This run uses the ASAP7 PDK with modified .lib files. The gates' delay, capacitance and power values were changed, so the results differ from those of the original ASAP7. The other PDK files (.lef, .gds, wire RC) are unchanged.

===== src/rtl/irq_return_ctrl.sv =====
// -----------------------------------------------------------------------------
// irq_return_ctrl
// Interrupt entry/return sequencer for the 5-stage core.
//   Entry : IDLE -> CAPTURE -> DRAIN (FLUSH_CYCLES) -> VECTOR -> HANDLER
//   Return: HANDLER --rfe--> RET_DRAIN (FLUSH_CYCLES) -> RETURN -> IDLE
//
// Parameters
//   HANDLER_VEC   fetch address of the handler (must be below 32'h0001_0000)
//   FLUSH_CYCLES  pipeline drain length, 1..15
//
// Ports
//   clk           system clock, rising edge
//   reset         asynchronous active-low reset
//   irq           level-sensitive interrupt request
//   rfe           decoded return-from-exception (one-cycle pulse)
//   iar_pc        saved resume PC from the interrupt address register
//   irq_ack       one-cycle acknowledge to the requesting device
//   exception     one-cycle capture strobe to the interrupt address register
//   stall_req     hold the IF/ID front end
//   flush         kill in-flight instructions
//   pc_load       PC override valid
//   pc_load_addr  PC override value (0 when pc_load is low)
//   in_handler    high while the handler executes
//   ie            interrupt enable
//
// Every output is a flop loaded from the next-state decode, so the outputs
// always describe the current state and no input reaches an output
// combinationally.
// -----------------------------------------------------------------------------
module irq_return_ctrl #(
    parameter logic [31:0] HANDLER_VEC  = 32'h0000_8000,
    parameter int unsigned FLUSH_CYCLES = 2
) (
    input  logic        clk,
    input  logic        reset,
    input  logic        irq,
    input  logic        rfe,
    input  logic [31:0] iar_pc,
    output logic        irq_ack,
    output logic        exception,
    output logic        stall_req,
    output logic        flush,
    output logic        pc_load,
    output logic [31:0] pc_load_addr,
    output logic        in_handler,
    output logic        ie
);

    typedef enum logic [2:0] {
        S_IDLE      = 3'd0,
        S_CAPTURE   = 3'd1,
        S_DRAIN     = 3'd2,
        S_VECTOR    = 3'd3,
        S_HANDLER   = 3'd4,
        S_RET_DRAIN = 3'd5,
        S_RETURN    = 3'd6
    } state_t;

    localparam logic [3:0] LP_CNT_LAST = 4'(FLUSH_CYCLES - 1);

    state_t      r_state;
    state_t      w_next;
    logic [3:0]  r_cnt;
    logic [3:0]  w_cnt_next;
    logic [31:0] r_ret_pc;
    logic [31:0] w_ret_pc_next;
    logic        r_ie;
    logic        w_ie_next;

    logic        w_irq_ack;
    logic        w_exception;
    logic        w_stall_req;
    logic        w_flush;
    logic        w_pc_load;
    logic [31:0] w_pc_load_addr;
    logic        w_in_handler;

    logic        r_irq_ack;
    logic        r_exception;
    logic        r_stall_req;
    logic        r_flush;
    logic        r_pc_load;
    logic [31:0] r_pc_load_addr;
    logic        r_in_handler;

    // Next-state, drain counter, return PC and interrupt-enable update.
    always_comb begin
        w_next        = r_state;
        w_cnt_next    = r_cnt;
        w_ret_pc_next = r_ret_pc;
        w_ie_next     = r_ie;
        case (r_state)
            S_IDLE: begin
                // rfe is deliberately not looked at here.
                if (irq) begin
                    w_next = S_CAPTURE;
                end else begin
                    w_next = S_IDLE;
                end
            end
            S_CAPTURE: begin
                w_next     = S_DRAIN;
                w_cnt_next = 4'd0;
                w_ie_next  = 1'b0;
            end
            S_DRAIN: begin
                w_cnt_next = r_cnt + 4'd1;
                if (r_cnt == LP_CNT_LAST) begin
                    w_next = S_VECTOR;
                end else begin
                    w_next = S_DRAIN;
                end
            end
            S_VECTOR: begin
                w_next = S_HANDLER;
            end
            S_HANDLER: begin
                // A held irq level is not serviced until we are back in IDLE;
                // rfe therefore always wins a same-edge tie.
                if (rfe) begin
                    w_next        = S_RET_DRAIN;
                    w_ret_pc_next = iar_pc;
                    w_cnt_next    = 4'd0;
                end else begin
                    w_next = S_HANDLER;
                end
            end
            S_RET_DRAIN: begin
                w_cnt_next = r_cnt + 4'd1;
                if (r_cnt == LP_CNT_LAST) begin
                    w_next = S_RETURN;
                end else begin
                    w_next = S_RET_DRAIN;
                end
            end
            S_RETURN: begin
                w_next    = S_IDLE;
                w_ie_next = 1'b1;
            end
            default: begin
                w_next     = S_IDLE;
                w_cnt_next = 4'd0;
                w_ie_next  = 1'b1;
            end
        endcase
    end

    // Output decode of the state being entered, captured into output flops.
    always_comb begin
        w_irq_ack      = 1'b0;
        w_exception    = 1'b0;
        w_stall_req    = 1'b0;
        w_flush        = 1'b0;
        w_pc_load      = 1'b0;
        w_pc_load_addr = 32'h0000_0000;
        w_in_handler   = 1'b0;
        case (w_next)
            S_IDLE: begin
                w_stall_req = 1'b0;
            end
            S_CAPTURE: begin
                w_irq_ack   = 1'b1;
                w_exception = 1'b1;
                w_stall_req = 1'b1;
            end
            S_DRAIN: begin
                w_stall_req = 1'b1;
                w_flush     = 1'b1;
            end
            S_VECTOR: begin
                w_stall_req    = 1'b1;
                w_pc_load      = 1'b1;
                w_pc_load_addr = HANDLER_VEC;
            end
            S_HANDLER: begin
                w_in_handler = 1'b1;
            end
            S_RET_DRAIN: begin
                w_stall_req  = 1'b1;
                w_flush      = 1'b1;
                w_in_handler = 1'b1;
            end
            S_RETURN: begin
                w_stall_req    = 1'b1;
                w_pc_load      = 1'b1;
                w_pc_load_addr = w_ret_pc_next;
            end
            default: begin
                w_stall_req = 1'b0;
            end
        endcase
    end

    // State, counter, return PC and registered outputs.
    always_ff @(posedge clk or negedge reset) begin
        if (!reset) begin
            r_state        <= S_IDLE;
            r_cnt          <= 4'd0;
            r_ret_pc       <= 32'h0000_0000;
            r_ie           <= 1'b1;
            r_irq_ack      <= 1'b0;
            r_exception    <= 1'b0;
            r_stall_req    <= 1'b0;
            r_flush        <= 1'b0;
            r_pc_load      <= 1'b0;
            r_pc_load_addr <= 32'h0000_0000;
            r_in_handler   <= 1'b0;
        end else begin
            r_state        <= w_next;
            r_cnt          <= w_cnt_next;
            r_ret_pc       <= w_ret_pc_next;
            r_ie           <= w_ie_next;
            r_irq_ack      <= w_irq_ack;
            r_exception    <= w_exception;
            r_stall_req    <= w_stall_req;
            r_flush        <= w_flush;
            r_pc_load      <= w_pc_load;
            r_pc_load_addr <= w_pc_load_addr;
            r_in_handler   <= w_in_handler;
        end
    end

    assign irq_ack      = r_irq_ack;
    assign exception    = r_exception;
    assign stall_req    = r_stall_req;
    assign flush        = r_flush;
    assign pc_load      = r_pc_load;
    assign pc_load_addr = r_pc_load_addr;
    assign in_handler   = r_in_handler;
    assign ie           = r_ie;

endmodule


===== config.mk =====
export PLATFORM = asap7
export DESIGN_NAME = irq_return_ctrl
export DESIGN_NICKNAME = d
export VERILOG_FILES = /design/src/rtl/irq_return_ctrl.sv
export SDC_FILE = /design/constraint.sdc
export NUM_CORES = 1
export LEC_CHECK = 0
export BUFFER_PORTS_ARGS = -buffer_cell BUFx2_ASAP7_75t_R
export CAP_MARGIN = 15
export CORE_ASPECT_RATIO = 1.5
export CORE_UTILIZATION = 60
export CORNER = TC
export DETAILED_ROUTE_END_ITERATION = 7
export PLACE_DENSITY = 0.86
export RECOVER_POWER = 50
export SLEW_MARGIN = 30
export SYNTH_ARGS = -nofsm -noshare
export SYNTH_HDL_FRONTEND = slang
export SYNTH_SLANG_ARGS = --single-unit
export TC_NLDM_LIB_FILES = /design/modified/asap7sc7p5t_AO_RVT_TT_nldm_211120.lib /design/modified/asap7sc7p5t_INVBUF_RVT_TT_nldm_220122.lib /design/modified/asap7sc7p5t_OA_RVT_TT_nldm_211120.lib /design/modified/asap7sc7p5t_SIMPLE_RVT_TT_nldm_211120.lib /design/modified/asap7sc7p5t_SEQ_RVT_TT_nldm_220123.lib

===== constraint.sdc =====
# times in ps, capacitances in fF
create_clock -name clk -period 455 [get_ports clk]
set_input_delay 68.25 -clock clk [delete_from_list [all_inputs] [get_ports clk]]
set_output_delay 68.25 -clock clk [all_outputs]
set_load 10 [all_outputs]

===== asap7_excerpts/config.mk =====
# Some lines of asap7/config.mk
# A value set with ?= is a default, which the design's own settings replace.
export DONT_USE_CELLS          = *x1p*_ASAP7* *xp*_ASAP7*
export DONT_USE_CELLS          += SDF* ICG*
export MIN_ROUTING_LAYER       ?= M2
export MIN_CLK_ROUTING_LAYER   ?= M4
export MAX_ROUTING_LAYER       ?= M7

===== asap7_excerpts/tech.lef =====
# Some lines of asap7/lef/asap7_tech_1x_201209.lef
LAYER M2
  TYPE ROUTING ;
  DIRECTION HORIZONTAL ;
  WIDTH 0.018 ;
  PITCH 0.045 0.036 ;
END M2
LAYER M3
  TYPE ROUTING ;
  DIRECTION VERTICAL ;
  PITCH 0.036 ;
  WIDTH 0.018 ;
END M3
LAYER M4
  TYPE ROUTING ;
  DIRECTION HORIZONTAL ;
  PITCH 0.048 ;
  WIDTH 0.024 ;
END M4
LAYER M5
  TYPE ROUTING ;
  DIRECTION VERTICAL ;
  PITCH 0.048 ;
  WIDTH 0.024 ;
END M5
LAYER M6
  TYPE ROUTING ;
  DIRECTION HORIZONTAL ;
  PITCH 0.064 ;
  WIDTH 0.032 ;
END M6
LAYER M7
  TYPE ROUTING ;
  DIRECTION VERTICAL ;
  PITCH 0.064 ;
  WIDTH 0.032 ;
  TYPE ROUTING ;
  DIRECTION VERTICAL ;
END M7
# Some lines of asap7/lef/asap7sc7p5t_28_R_1x_220121a.lef
SITE asap7sc7p5t
  CLASS CORE ;
  SIZE 0.054 BY 0.270 ;
END asap7sc7p5t

===== asap7_excerpts/setRC.tcl =====
# Some lines of asap7/setRC.tcl
# kohm/um and fF/um, for estimates until the routed wires are extracted.
set_layer_rc -layer M2 -resistance 4.62311E-02 -capacitance 1.84542E-01
set_layer_rc -layer M3 -resistance 3.63251E-02 -capacitance 1.53955E-01
set_layer_rc -layer M4 -resistance 2.03083E-02 -capacitance 1.89434E-01
set_layer_rc -layer M5 -resistance 1.93005E-02 -capacitance 1.71593E-01
set_layer_rc -layer M6 -resistance 1.18619E-02 -capacitance 1.76146E-01
set_layer_rc -layer M7 -resistance 1.25311E-02 -capacitance 1.47030E-01
set_wire_rc -signal -resistance 3.23151E-02 -capacitance 1.73323E-01
set_wire_rc -clock -resistance 5.13971E-02 -capacitance 1.44549E-01

===== asap7_excerpts/modified/cells.lib =====
/* modified .lib (not the original values) */
/* Excerpt of the modified library that the flow read. It holds, for a selection of cell families,
   the type with the most instances after synthesis. It also covers part of the worst setup path
   after layout. Some of that path's arcs have their delay table, with only the index points near
   the path's slews and loads. Further tables are examples, with their first few index points only.
   Units and nominal conditions, the same in each file, are given once. Other cells, attributes and
   tables are omitted. */
/* /design/modified/asap7sc7p5t_AO_RVT_TT_nldm_211120.lib (modified) */
library (asap7sc7p5t_AO_RVT_TT_nldm_211120) {
  delay_model : table_lookup;
  capacitive_load_unit (1,ff);
  leakage_power_unit : "1pW";
  time_unit : "1ps";
  voltage_unit : "1V";
  input_threshold_pct_fall : 50;
  input_threshold_pct_rise : 50;
  nom_voltage : 0.7;
  output_threshold_pct_fall : 50;
  output_threshold_pct_rise : 50;
  slew_lower_threshold_pct_fall : 10;
  slew_lower_threshold_pct_rise : 10;
  slew_upper_threshold_pct_fall : 90;
  slew_upper_threshold_pct_rise : 90;
  lu_table_template (delay_template_7x7_x1) {
    variable_1 : input_net_transition;
    variable_2 : total_output_net_capacitance;
  }
  cell (AO21x1_ASAP7_75t_R) {
    area : 0.08748;
    leakage_power () {
      value : 228.106;
    }
    pin (Y) {
      direction : output;
      function : "(A1 * A2) + (B)";
      max_capacitance : 46.08;
      timing () {
        related_pin : "A1";
        timing_sense : positive_unate;
        timing_type : combinational;
        cell_rise (delay_template_7x7_x1) {
          index_1 ("5, 10, 20");
          index_2 ("0.72, 1.44, 2.88");
          values ( \
            "13.7994, 16.5078, 21.4294", \
            "14.7163, 17.4234, 22.3405", \
            "16.4006, 19.1106, 24.0376" \
          );
        }
      }
    }
    pin (A1) {
      direction : input;
      capacitance : 0.561585;
    }
    pin (A2) {
      direction : input;
      capacitance : 0.57572;
    }
    pin (B) {
      direction : input;
      capacitance : 0.576444;
    }
  }
}
/* /design/modified/asap7sc7p5t_INVBUF_RVT_TT_nldm_220122.lib (modified) */
library (asap7sc7p5t_INVBUF_RVT_TT_nldm_211120) {
  lu_table_template (delay_template_7x7_x1) {
    variable_1 : input_net_transition;
    variable_2 : total_output_net_capacitance;
  }
  cell (BUFx3_ASAP7_75t_R) {
    area : 0.08748;
    leakage_power () {
      value : 321.279;
    }
    pin (Y) {
      direction : output;
      function : "A";
      max_capacitance : 92.16;
    }
    pin (A) {
      direction : input;
      capacitance : 0.623294;
    }
  }
  cell (BUFx6f_ASAP7_75t_R) {
    area : 0.1458;
    pin (Y) {
      direction : output;
      function : "A";
      max_capacitance : 184.32;
      timing () {
        related_pin : "A";
        timing_sense : positive_unate;
        timing_type : combinational;
        cell_fall (delay_template_7x7_x1) {
          index_1 ("5, 10");
          index_2 ("23.04, 46.08, 92.16");
          values ( \
            "34.5761, 50.098, 80.7137", \
            "36.8144, 52.3319, 82.9679" \
          );
        }
      }
    }
    pin (A) {
      direction : input;
      capacitance : 1.19084;
    }
  }
  cell (INVx1_ASAP7_75t_R) {
    area : 0.04374;
    leakage_power () {
      value : 58.321;
    }
    pin (Y) {
      direction : output;
      function : "!A";
      max_capacitance : 46.08;
      timing () {
        related_pin : "A";
        timing_sense : negative_unate;
        timing_type : combinational;
        cell_fall (delay_template_7x7_x1) {
          index_1 ("40, 80, 160");
          index_2 ("2.88, 5.76, 11.52");
          values ( \
            "35.8915, 51.1715, 78.3363", \
            "48.467, 68.828, 99.3329", \
            "64.7736, 93.0433, 134.509" \
          );
        }
      }
    }
    pin (A) {
      direction : input;
      capacitance : 0.750113;
    }
  }
}
/* /design/modified/asap7sc7p5t_OA_RVT_TT_nldm_211120.lib (modified) */
library (asap7sc7p5t_OA_RVT_TT_nldm_211120) {
  lu_table_template (delay_template_7x7_x1) {
    variable_1 : input_net_transition;
    variable_2 : total_output_net_capacitance;
  }
  cell (OA21x2_ASAP7_75t_R) {
    area : 0.10206;
    leakage_power () {
      value : 227.612;
    }
    pin (Y) {
      direction : output;
      function : "(A1 * B) + (A2 * B)";
      max_capacitance : 92.16;
      timing () {
        related_pin : "A1";
        timing_sense : positive_unate;
        timing_type : combinational;
        cell_rise (delay_template_7x7_x1) {
          index_1 ("5, 10, 20");
          index_2 ("1.44, 2.88");
          values ( \
            "20.6142, 24.2184", \
            "22.1006, 25.7024", \
            "25.3357, 28.8829" \
          );
        }
      }
    }
    pin (A1) {
      direction : input;
      capacitance : 0.587965;
    }
    pin (A2) {
      direction : input;
      capacitance : 0.619984;
    }
    pin (B) {
      direction : input;
      capacitance : 0.607013;
    }
  }
}
/* /design/modified/asap7sc7p5t_SIMPLE_RVT_TT_nldm_211120.lib (modified) */
library (asap7sc7p5t_SIMPLE_RVT_TT_nldm_211120) {
  lu_table_template (delay_template_7x7_x1) {
    variable_1 : input_net_transition;
    variable_2 : total_output_net_capacitance;
  }
  power_lut_template (power_template_7x7_x1) {
    variable_1 : input_transition_time;
    variable_2 : total_output_net_capacitance;
  }
  cell (AND2x2_ASAP7_75t_R) {
    area : 0.08748;
    leakage_power () {
      value : 244.151;
    }
    pin (Y) {
      direction : output;
      function : "(A * B)";
      max_capacitance : 92.16;
      timing () {
        related_pin : "A";
        timing_sense : positive_unate;
        timing_type : combinational;
        cell_rise (delay_template_7x7_x1) {
          index_1 ("5, 10");
          index_2 ("1.44, 2.88, 5.76");
          values ( \
            "16.4821, 19.5214, 24.8019", \
            "17.5095, 20.5397, 25.8405" \
          );
        }
      }
    }
    pin (A) {
      direction : input;
      capacitance : 0.66699;
    }
    pin (B) {
      direction : input;
      capacitance : 0.726324;
    }
  }
  cell (NAND2x1_ASAP7_75t_R) {
    area : 0.08748;
    leakage_power () {
      value : 151.451;
    }
    pin (Y) {
      direction : output;
      function : "(!A) + (!B)";
      max_capacitance : 46.08;
      timing () {
        related_pin : "A";
        timing_sense : negative_unate;
        timing_type : combinational;
        cell_rise (delay_template_7x7_x1) {
          index_1 ("5, 10");
          index_2 ("0.72, 1.44, 2.88");
          values ( \
            "8.61299, 11.0733, 15.8719", \
            "10.0368, 12.5778, 17.3604" \
          );
        }
      }
      internal_power () {
        related_pin : "B";
        rise_power (power_template_7x7_x1) {
          index_1 ("5, 10");
          index_2 ("0.72, 1.44, 2.88");
          values ( \
            "0.232674, 0.24193, 0.249426", \
            "0.22352, 0.230772, 0.23916" \
          );
        }
      }
    }
    pin (A) {
      direction : input;
      capacitance : 0.980281;
    }
    pin (B) {
      direction : input;
      capacitance : 0.980428;
    }
  }
  cell (NOR2x1_ASAP7_75t_R) {
    area : 0.08748;
    pin (Y) {
      direction : output;
      function : "(!A * !B)";
      max_capacitance : 46.08;
      timing () {
        related_pin : "B";
        timing_sense : negative_unate;
        timing_type : combinational;
        cell_rise (delay_template_7x7_x1) {
          index_1 ("40, 80, 160");
          index_2 ("0.72, 1.44, 2.88");
          values ( \
            "18.3405, 23.8843, 32.5969", \
            "23.2834, 30.8389, 42.4719", \
            "29.5615, 39.6414, 55.4725" \
          );
        }
      }
    }
    pin (A) {
      direction : input;
      capacitance : 1.07146;
    }
    pin (B) {
      direction : input;
      capacitance : 1.08838;
    }
  }
  cell (NOR2x2_ASAP7_75t_R) {
    area : 0.1458;
    leakage_power () {
      value : 237.983;
    }
    pin (Y) {
      direction : output;
      function : "(!A * !B)";
      max_capacitance : 92.16;
      internal_power () {
        related_pin : "B";
        rise_power (power_template_7x7_x1) {
          index_1 ("5, 10");
          index_2 ("1.44, 2.88, 5.76");
          values ( \
            "0.35433, 0.359036, 0.365019", \
            "0.34589, 0.354202, 0.361875" \
          );
        }
      }
    }
    pin (A) {
      direction : input;
      capacitance : 2.06595;
    }
    pin (B) {
      direction : input;
      capacitance : 2.19439;
    }
  }
  cell (OR3x1_ASAP7_75t_R) {
    area : 0.08748;
    leakage_power () {
      value : 126.447;
    }
    pin (Y) {
      direction : output;
      function : "(A) + (B) + (C)";
      max_capacitance : 46.08;
      timing () {
        related_pin : "A";
        timing_sense : positive_unate;
        timing_type : combinational;
        cell_fall (delay_template_7x7_x1) {
          index_1 ("40, 80, 160");
          index_2 ("2.88, 5.76, 11.52");
          values ( \
            "41.192, 50.6508, 68.2965", \
            "48.9424, 58.7548, 76.5447", \
            "60.1545, 69.7789, 87.9296" \
          );
        }
      }
    }
    pin (A) {
      direction : input;
      capacitance : 0.816282;
    }
    pin (B) {
      direction : input;
      capacitance : 0.763226;
    }
    pin (C) {
      direction : input;
      capacitance : 0.76362;
    }
  }
  cell (TIEHIx1_ASAP7_75t_R) {
    area : 0.04374;
    leakage_power () {
      value : 1.02589;
    }
    pin (H) {
      direction : output;
      function : "1";
    }
  }
  cell (XNOR2x2_ASAP7_75t_R) {
    area : 0.16038;
    leakage_power () {
      value : 357.171;
    }
    pin (Y) {
      direction : output;
      function : "(A * B) + (!A * !B)";
      max_capacitance : 92.16;
      timing () {
        related_pin : "A";
        timing_sense : positive_unate;
        timing_type : combinational;
        when : "B";
        cell_rise (delay_template_7x7_x1) {
          index_1 ("5, 10, 20");
          index_2 ("1.44, 2.88, 5.76");
          values ( \
            "19.8862, 23.2423, 29.0058", \
            "20.9348, 24.2904, 30.055", \
            "22.9763, 26.3209, 32.064" \
          );
        }
      }
    }
    pin (A) {
      direction : input;
      capacitance : 1.36172;
    }
    pin (B) {
      direction : input;
      capacitance : 1.31649;
    }
  }
}
/* /design/modified/asap7sc7p5t_SEQ_RVT_TT_nldm_220123.lib (modified) */
library (asap7sc7p5t_SEQ_RVT_TT_nldm_220123) {
  lu_table_template (delay_template_7x7) {
    variable_1 : input_net_transition;
    variable_2 : total_output_net_capacitance;
  }
  power_lut_template (passive_power_template_7x1) {
    variable_1 : input_transition_time;
  }
  cell (DFFASRHQNx1_ASAP7_75t_R) {
    area : 0.37908;
    leakage_power () {
      value : 343.38;
    }
    pin (QN) {
      direction : output;
      function : "IQN";
      max_capacitance : 46.08;
      timing () {
        related_pin : "CLK";
        timing_sense : non_unate;
        timing_type : rising_edge;
        cell_rise (delay_template_7x7) {
          index_1 ("20, 40");
          index_2 ("2.88, 5.76, 11.52, 23.04");
          values ( \
            "72.1967, 86.7229, 111.751, 158.973", \
            "77.938, 92.4684, 117.472, 164.856" \
          );
        }
      }
    }
    pin (CLK) {
      direction : input;
      capacitance : 0.546221;
      internal_power () {
        when : "(!D * !RESETN * !SETN * !QN)";
        rise_power (passive_power_template_7x1) {
          index_1 ("5, 10, 20");
          values ( \
            "0.205601, 0.203363, 0.199606" \
          );
        }
      }
    }
    pin (D) {
      direction : input;
      capacitance : 0.662781;
    }
    pin (RESETN) {
      direction : input;
      capacitance : 0.872952;
    }
    pin (SETN) {
      direction : input;
      capacitance : 1.27375;
    }
    ff (IQN,IQNN) {
      clear : "!SETN";
      clocked_on : "CLK";
      next_state : "!D";
      preset : "!RESETN";
    }
  }
}

Results with the modified .lib:
## The excerpt's cells in the synthesized netlist

Cells by type:

| library cell | count | area (um2) |
|---|---|---|
| DFFASRHQNx1 | 77 | 29.189 |
| INVx1 | 42 | 1.837 |
| NAND2x1 | 41 | 3.587 |
| OA21x2 | 34 | 3.470 |
| NOR2x2 | 30 | 4.374 |
| AO21x1 | 8 | 0.700 |
| BUFx3 | 7 | 0.612 |
| AND2x2 | 6 | 0.525 |
| OR3x1 | 6 | 0.525 |
| NOR2x1 | 5 | 0.437 |
| BUFx6f | 3 | 0.437 |
| XNOR2x2 | 1 | 0.160 |
| TIEHIx1 | 1 | 0.044 |
| other types (18) | 28 | 3.747 |
| total | 289 | 49.645 |

## Worst setup path after layout, arc by arc

Loads are pin plus wire capacitance. Wire resistance can move a delay away from a plain table lookup.

- Kind: register -> register
- Launch clock arrival: 77.7 ps

Arcs:

| library cell | timing arc | edge in and out | wire delay to the input (ps) | input transition (ps) | load (fF) | arc delay (ps) |
|---|---|---|---|---|---|---|
| DFFASRHQNx1 | CLK->QN | rise->rise | 0.0 | 29.8 | 8.27 | 100.2 |
| INVx1 | A->Y | rise->fall | 0.4 | 89.8 | 5.12 | 66.9 |
| OR3x1 | A->Y | fall->fall | 0.2 | 81.8 | 3.21 | 50.2 |
| OR2x2 | B->Y | fall->fall | 0.2 | 28.4 | 1.21 | 26.9 |
| BUFx6f | A->Y | fall->fall | 0.0 | 9.8 | 71.23 | 64.1 |
| NOR2x1 | B->Y | fall->rise | 7.4 | 118.2 | 0.86 | 28.0 |

- Arrival: 422.3 ps
- Required time: 510.4 ps
- Slack: 88.1 ps

Results with the modified .lib:
==> results.md <==
* Largest fanout on the critical path at 31
* Pleak at approximately 54 nW
* Wire length per cell at around 1.5 um
* Int Pwr at 376 uW
* RSZ-0062 raised after global routing: no
* Avg Cell Area, Syn at 0.172 sq um
* Tmin final at 367 ps
* FP Rows at 40
* Cell variety after synth at 31
* Min-Delay Startpoint: irq
* Core area at 79.9 sq um
* Vias per cell at 5.60
* First-pass DRT Iterations at 4
* Total Power at 659 uW
* Reg2reg start: r_state[1]
* Fillers at 392
* Post-Synthesis Cell Area at 49.6 sq um
* Flops & latches, synth at 77
* Power share of the clock group at 22.5%
* Sequential share of the synthesized area at 58.8%
* Slew at the pin closest to its max-slew limit at 224 ps
* WHS Path Cells at 2
* # clock sinks at 77
* Vias in the first global route at 2917
* Worst Setup Start Kind: flip-flop
* Resized cells post-CTS at 0
* Depth of the CTS H-tree at 3
* Sw power at around 280 uW
* Final Hold Fails at 0
* Part of the power in registers at just under 40%
* Layout area overhead at 21.1%
* R2R Setup Slk at just under 90 ps
* Grt ovf at 0
* Synthesized instance count at just under 300
* CTS Buf Count at 9
* Die Area at between 100 and 150 sq um
* Share of cells above drive strength 1 at 39.0%
* Total GRT Usage at 8.18%
* CP Data Required Time at ~500 ps
* First-pass GRT wire length at 1310 um
* Hold crit path type: input pin to flip-flop
* WS Path Type: flip-flop to flip-flop
* Sw frac at between 40% and 50%
* Setup-failing EPs final at 0
* Setup crit end kind: flip-flop
* Power per cell area at 11000 nW/um^2
* Buffers on Ports at 74
* Io pins at 75
* Remaining DRCs at 0
* Status: completed
* RePlAce Congestion at approximately 0.55
* Reg2reg end: pc_load_addr[31]
* Crit share post-route at roughly 81%
* Vias after detailed routing at 2920
* Max-cap violations at 0
* Dpl ws at 127 ps
* Detail Placement HPWL at between 500 and 600 um
* Logic pwr share at a little under two fifths
* R2R cell count at 5
* Max Transition Viols Final at 0
* Die span in x at 9.43 um
* Layout Nets at approximately 470
* Worst hold path endpoint: exception
* Total wire length at 774 um
* CTS clk-pin slew, worst paths at ~30 ps
* TritonCTS clock tree: built
* Skew final at 5.13 ps
* Commonest cells after routing, fill and taps aside: DFFASRHQNx1, TIEHIx1, BUFx2, INVx1, NAND2x1
* Setup ws final at slightly below 90 ps
* Clk buf depth at 2
* Ys Warns at 1
* Setup TNS at 0 ps
* Clk Latency, worst-skew pair at 78 ps
* Largest net degree at the start of global routing at 38
* Initial Util at about 62%
* Multi-input gate area at roughly 16 sq um
* Setup bufs post-CTS at 0
* # hold bufs at CTS at 0
* Max IR drop VDD at 2.84 mV
* Post-route ant nets at 0
* Peak Freq at 2730 MHz
* Data arrival, critical path at 422 ps
* Clk root buf: BUFx4
* Die Y at 13.1 um
* ANT cells at 0
* Sequential cell area at 29.2 sq um
* Worst slew margin at 30.0%
* Initial DRC count at 82
[area by class of cell]
type / instances / area share, %
clock buffers: 14 / 2.42
clock inverters: 1 / 0.121
inverters: 45 / 3.37
multi-input cells: 148 / 26.3
flip-flops and latches: 77 / 48.5
well taps: 80 / 3.88
tie cells: 77 / 5.60
repair buffers: 79 / 9.75
[power by group through the flow]
stage / Clock [mW] / Combinational, mW / Sequential [mW]
CTS: 0.149 / 0.251 / 0.262
detailed placement: 0 / 0.250 / 0.266
floorplan: 0 / 0.247 / 0.244
global route: 0.155 / 0.260 / 0.265
global placement: 0 / 0.247 / 0.264
finish: 0.148 / 0.250 / 0.261
[registers in the layout, summed over array words and instances (netlist names), 3 cells and up]
| signal | flops |
|---|---|
| pc_load_addr | 32 |
| r_state | 3 |
| r_cnt | 4 |
| r_ret_pc | 32 |
[cells in the mapped netlist]
master | number | area share, %
AOI22x1 | 1 | 0.29
INVx3 | 1 | 0.15
NOR2x2 | 30 | 8.8
AND2x2 | 6 | 1.1
INVx1 | 42 | 3.7
BUFx12f | 4 | 2.1
OAI21x1 | 3 | 0.70
OR2x2 | 2 | 0.35
AO21x1 | 8 | 1.4
DFFASRHQNx1 | 77 | 59
OA22x2 | 1 | 0.29
BUFx2 | 1 | 0.15
INVx4 | 1 | 0.18
AOI21x1 | 1 | 0.23
BUFx3 | 7 | 1.2
BUFx6f | 3 | 0.88
OAI22x1 | 1 | 0.29
OR3x1 | 6 | 1.1
INVx2 | 1 | 0.12
OR4x2 | 1 | 0.23
AND4x2 | 1 | 0.23
AO32x1 | 1 | 0.23
NAND2x1 | 41 | 7.2
AO221x1 | 1 | 0.29
BUFx4f | 3 | 0.70
AO22x1 | 3 | 0.79
NOR2x1 | 5 | 0.88
XNOR2x2 | 1 | 0.32
OA21x2 | 34 | 7.0
TIEHIx1 | 1 | 0.088
AND3x1 | 1 | 0.18
[kinds of logic (layout without fill, tap and decap cells)]
family	after synthesis	count (layout)	share of synthesized area [%]
other cells	1	77	0.0881
xor+xnor	1	1	0.323
compound gates	54	54	11.5
flops	77	77	58.8
simple gates	93	93	20.0
buf+inv	63	139	9.22
[worst max path at each step]
stage	cells past startpoint	slack (ps)	startpoint	endpoint
finish	5	88	r_state[1]	pc_load_addr[31]
global route	5	78	r_state[1]	pc_load_addr[31]
CTS	5	117	r_state[1]	pc_load_addr[31]
detailed placement	5	127	r_state[1]	pc_load_addr[31]
global placement	5	130	r_state[1]	pc_load_addr[31]
floorplan	2	185	exception	irq_ack
[critical path, cell delays in order (launching register included)]
cell	delay [ps]
DFFASRHQNx1	100
INVx1	67
OR3x1	50
OR2x2	27
BUFx6f	64
NOR2x1	28
[layer usage]
layer	wire (um)	track usage [%]	vias up	part of all wire (%)
M1	-	-	1099	-
M2	238	16.1	1588	31
M3	402	16.4	179	52
M4	76	2.80	54	9.8
M5	57	5.14	0	7.4
M6	0	0	0	0
M7	0	0	-	0
[metrics by stage]
step / hold slack (ps) / cell area, sq um / util, % / cells
floorplan: 40.8 / 53.0 / - / 365
global placement: 63.2 / 58.7 / 73.5 / 506
detailed placement: 63.3 / 58.7 / 73.5 / 506
CTS: 4.87 / 60.3 / 75.4 / 521
global route: 2.91 / 60.1 / 75.3 / 521
finish: 6.55 / 60.1 / 75.3 / 521
Power figures use the tool's default switching activity.
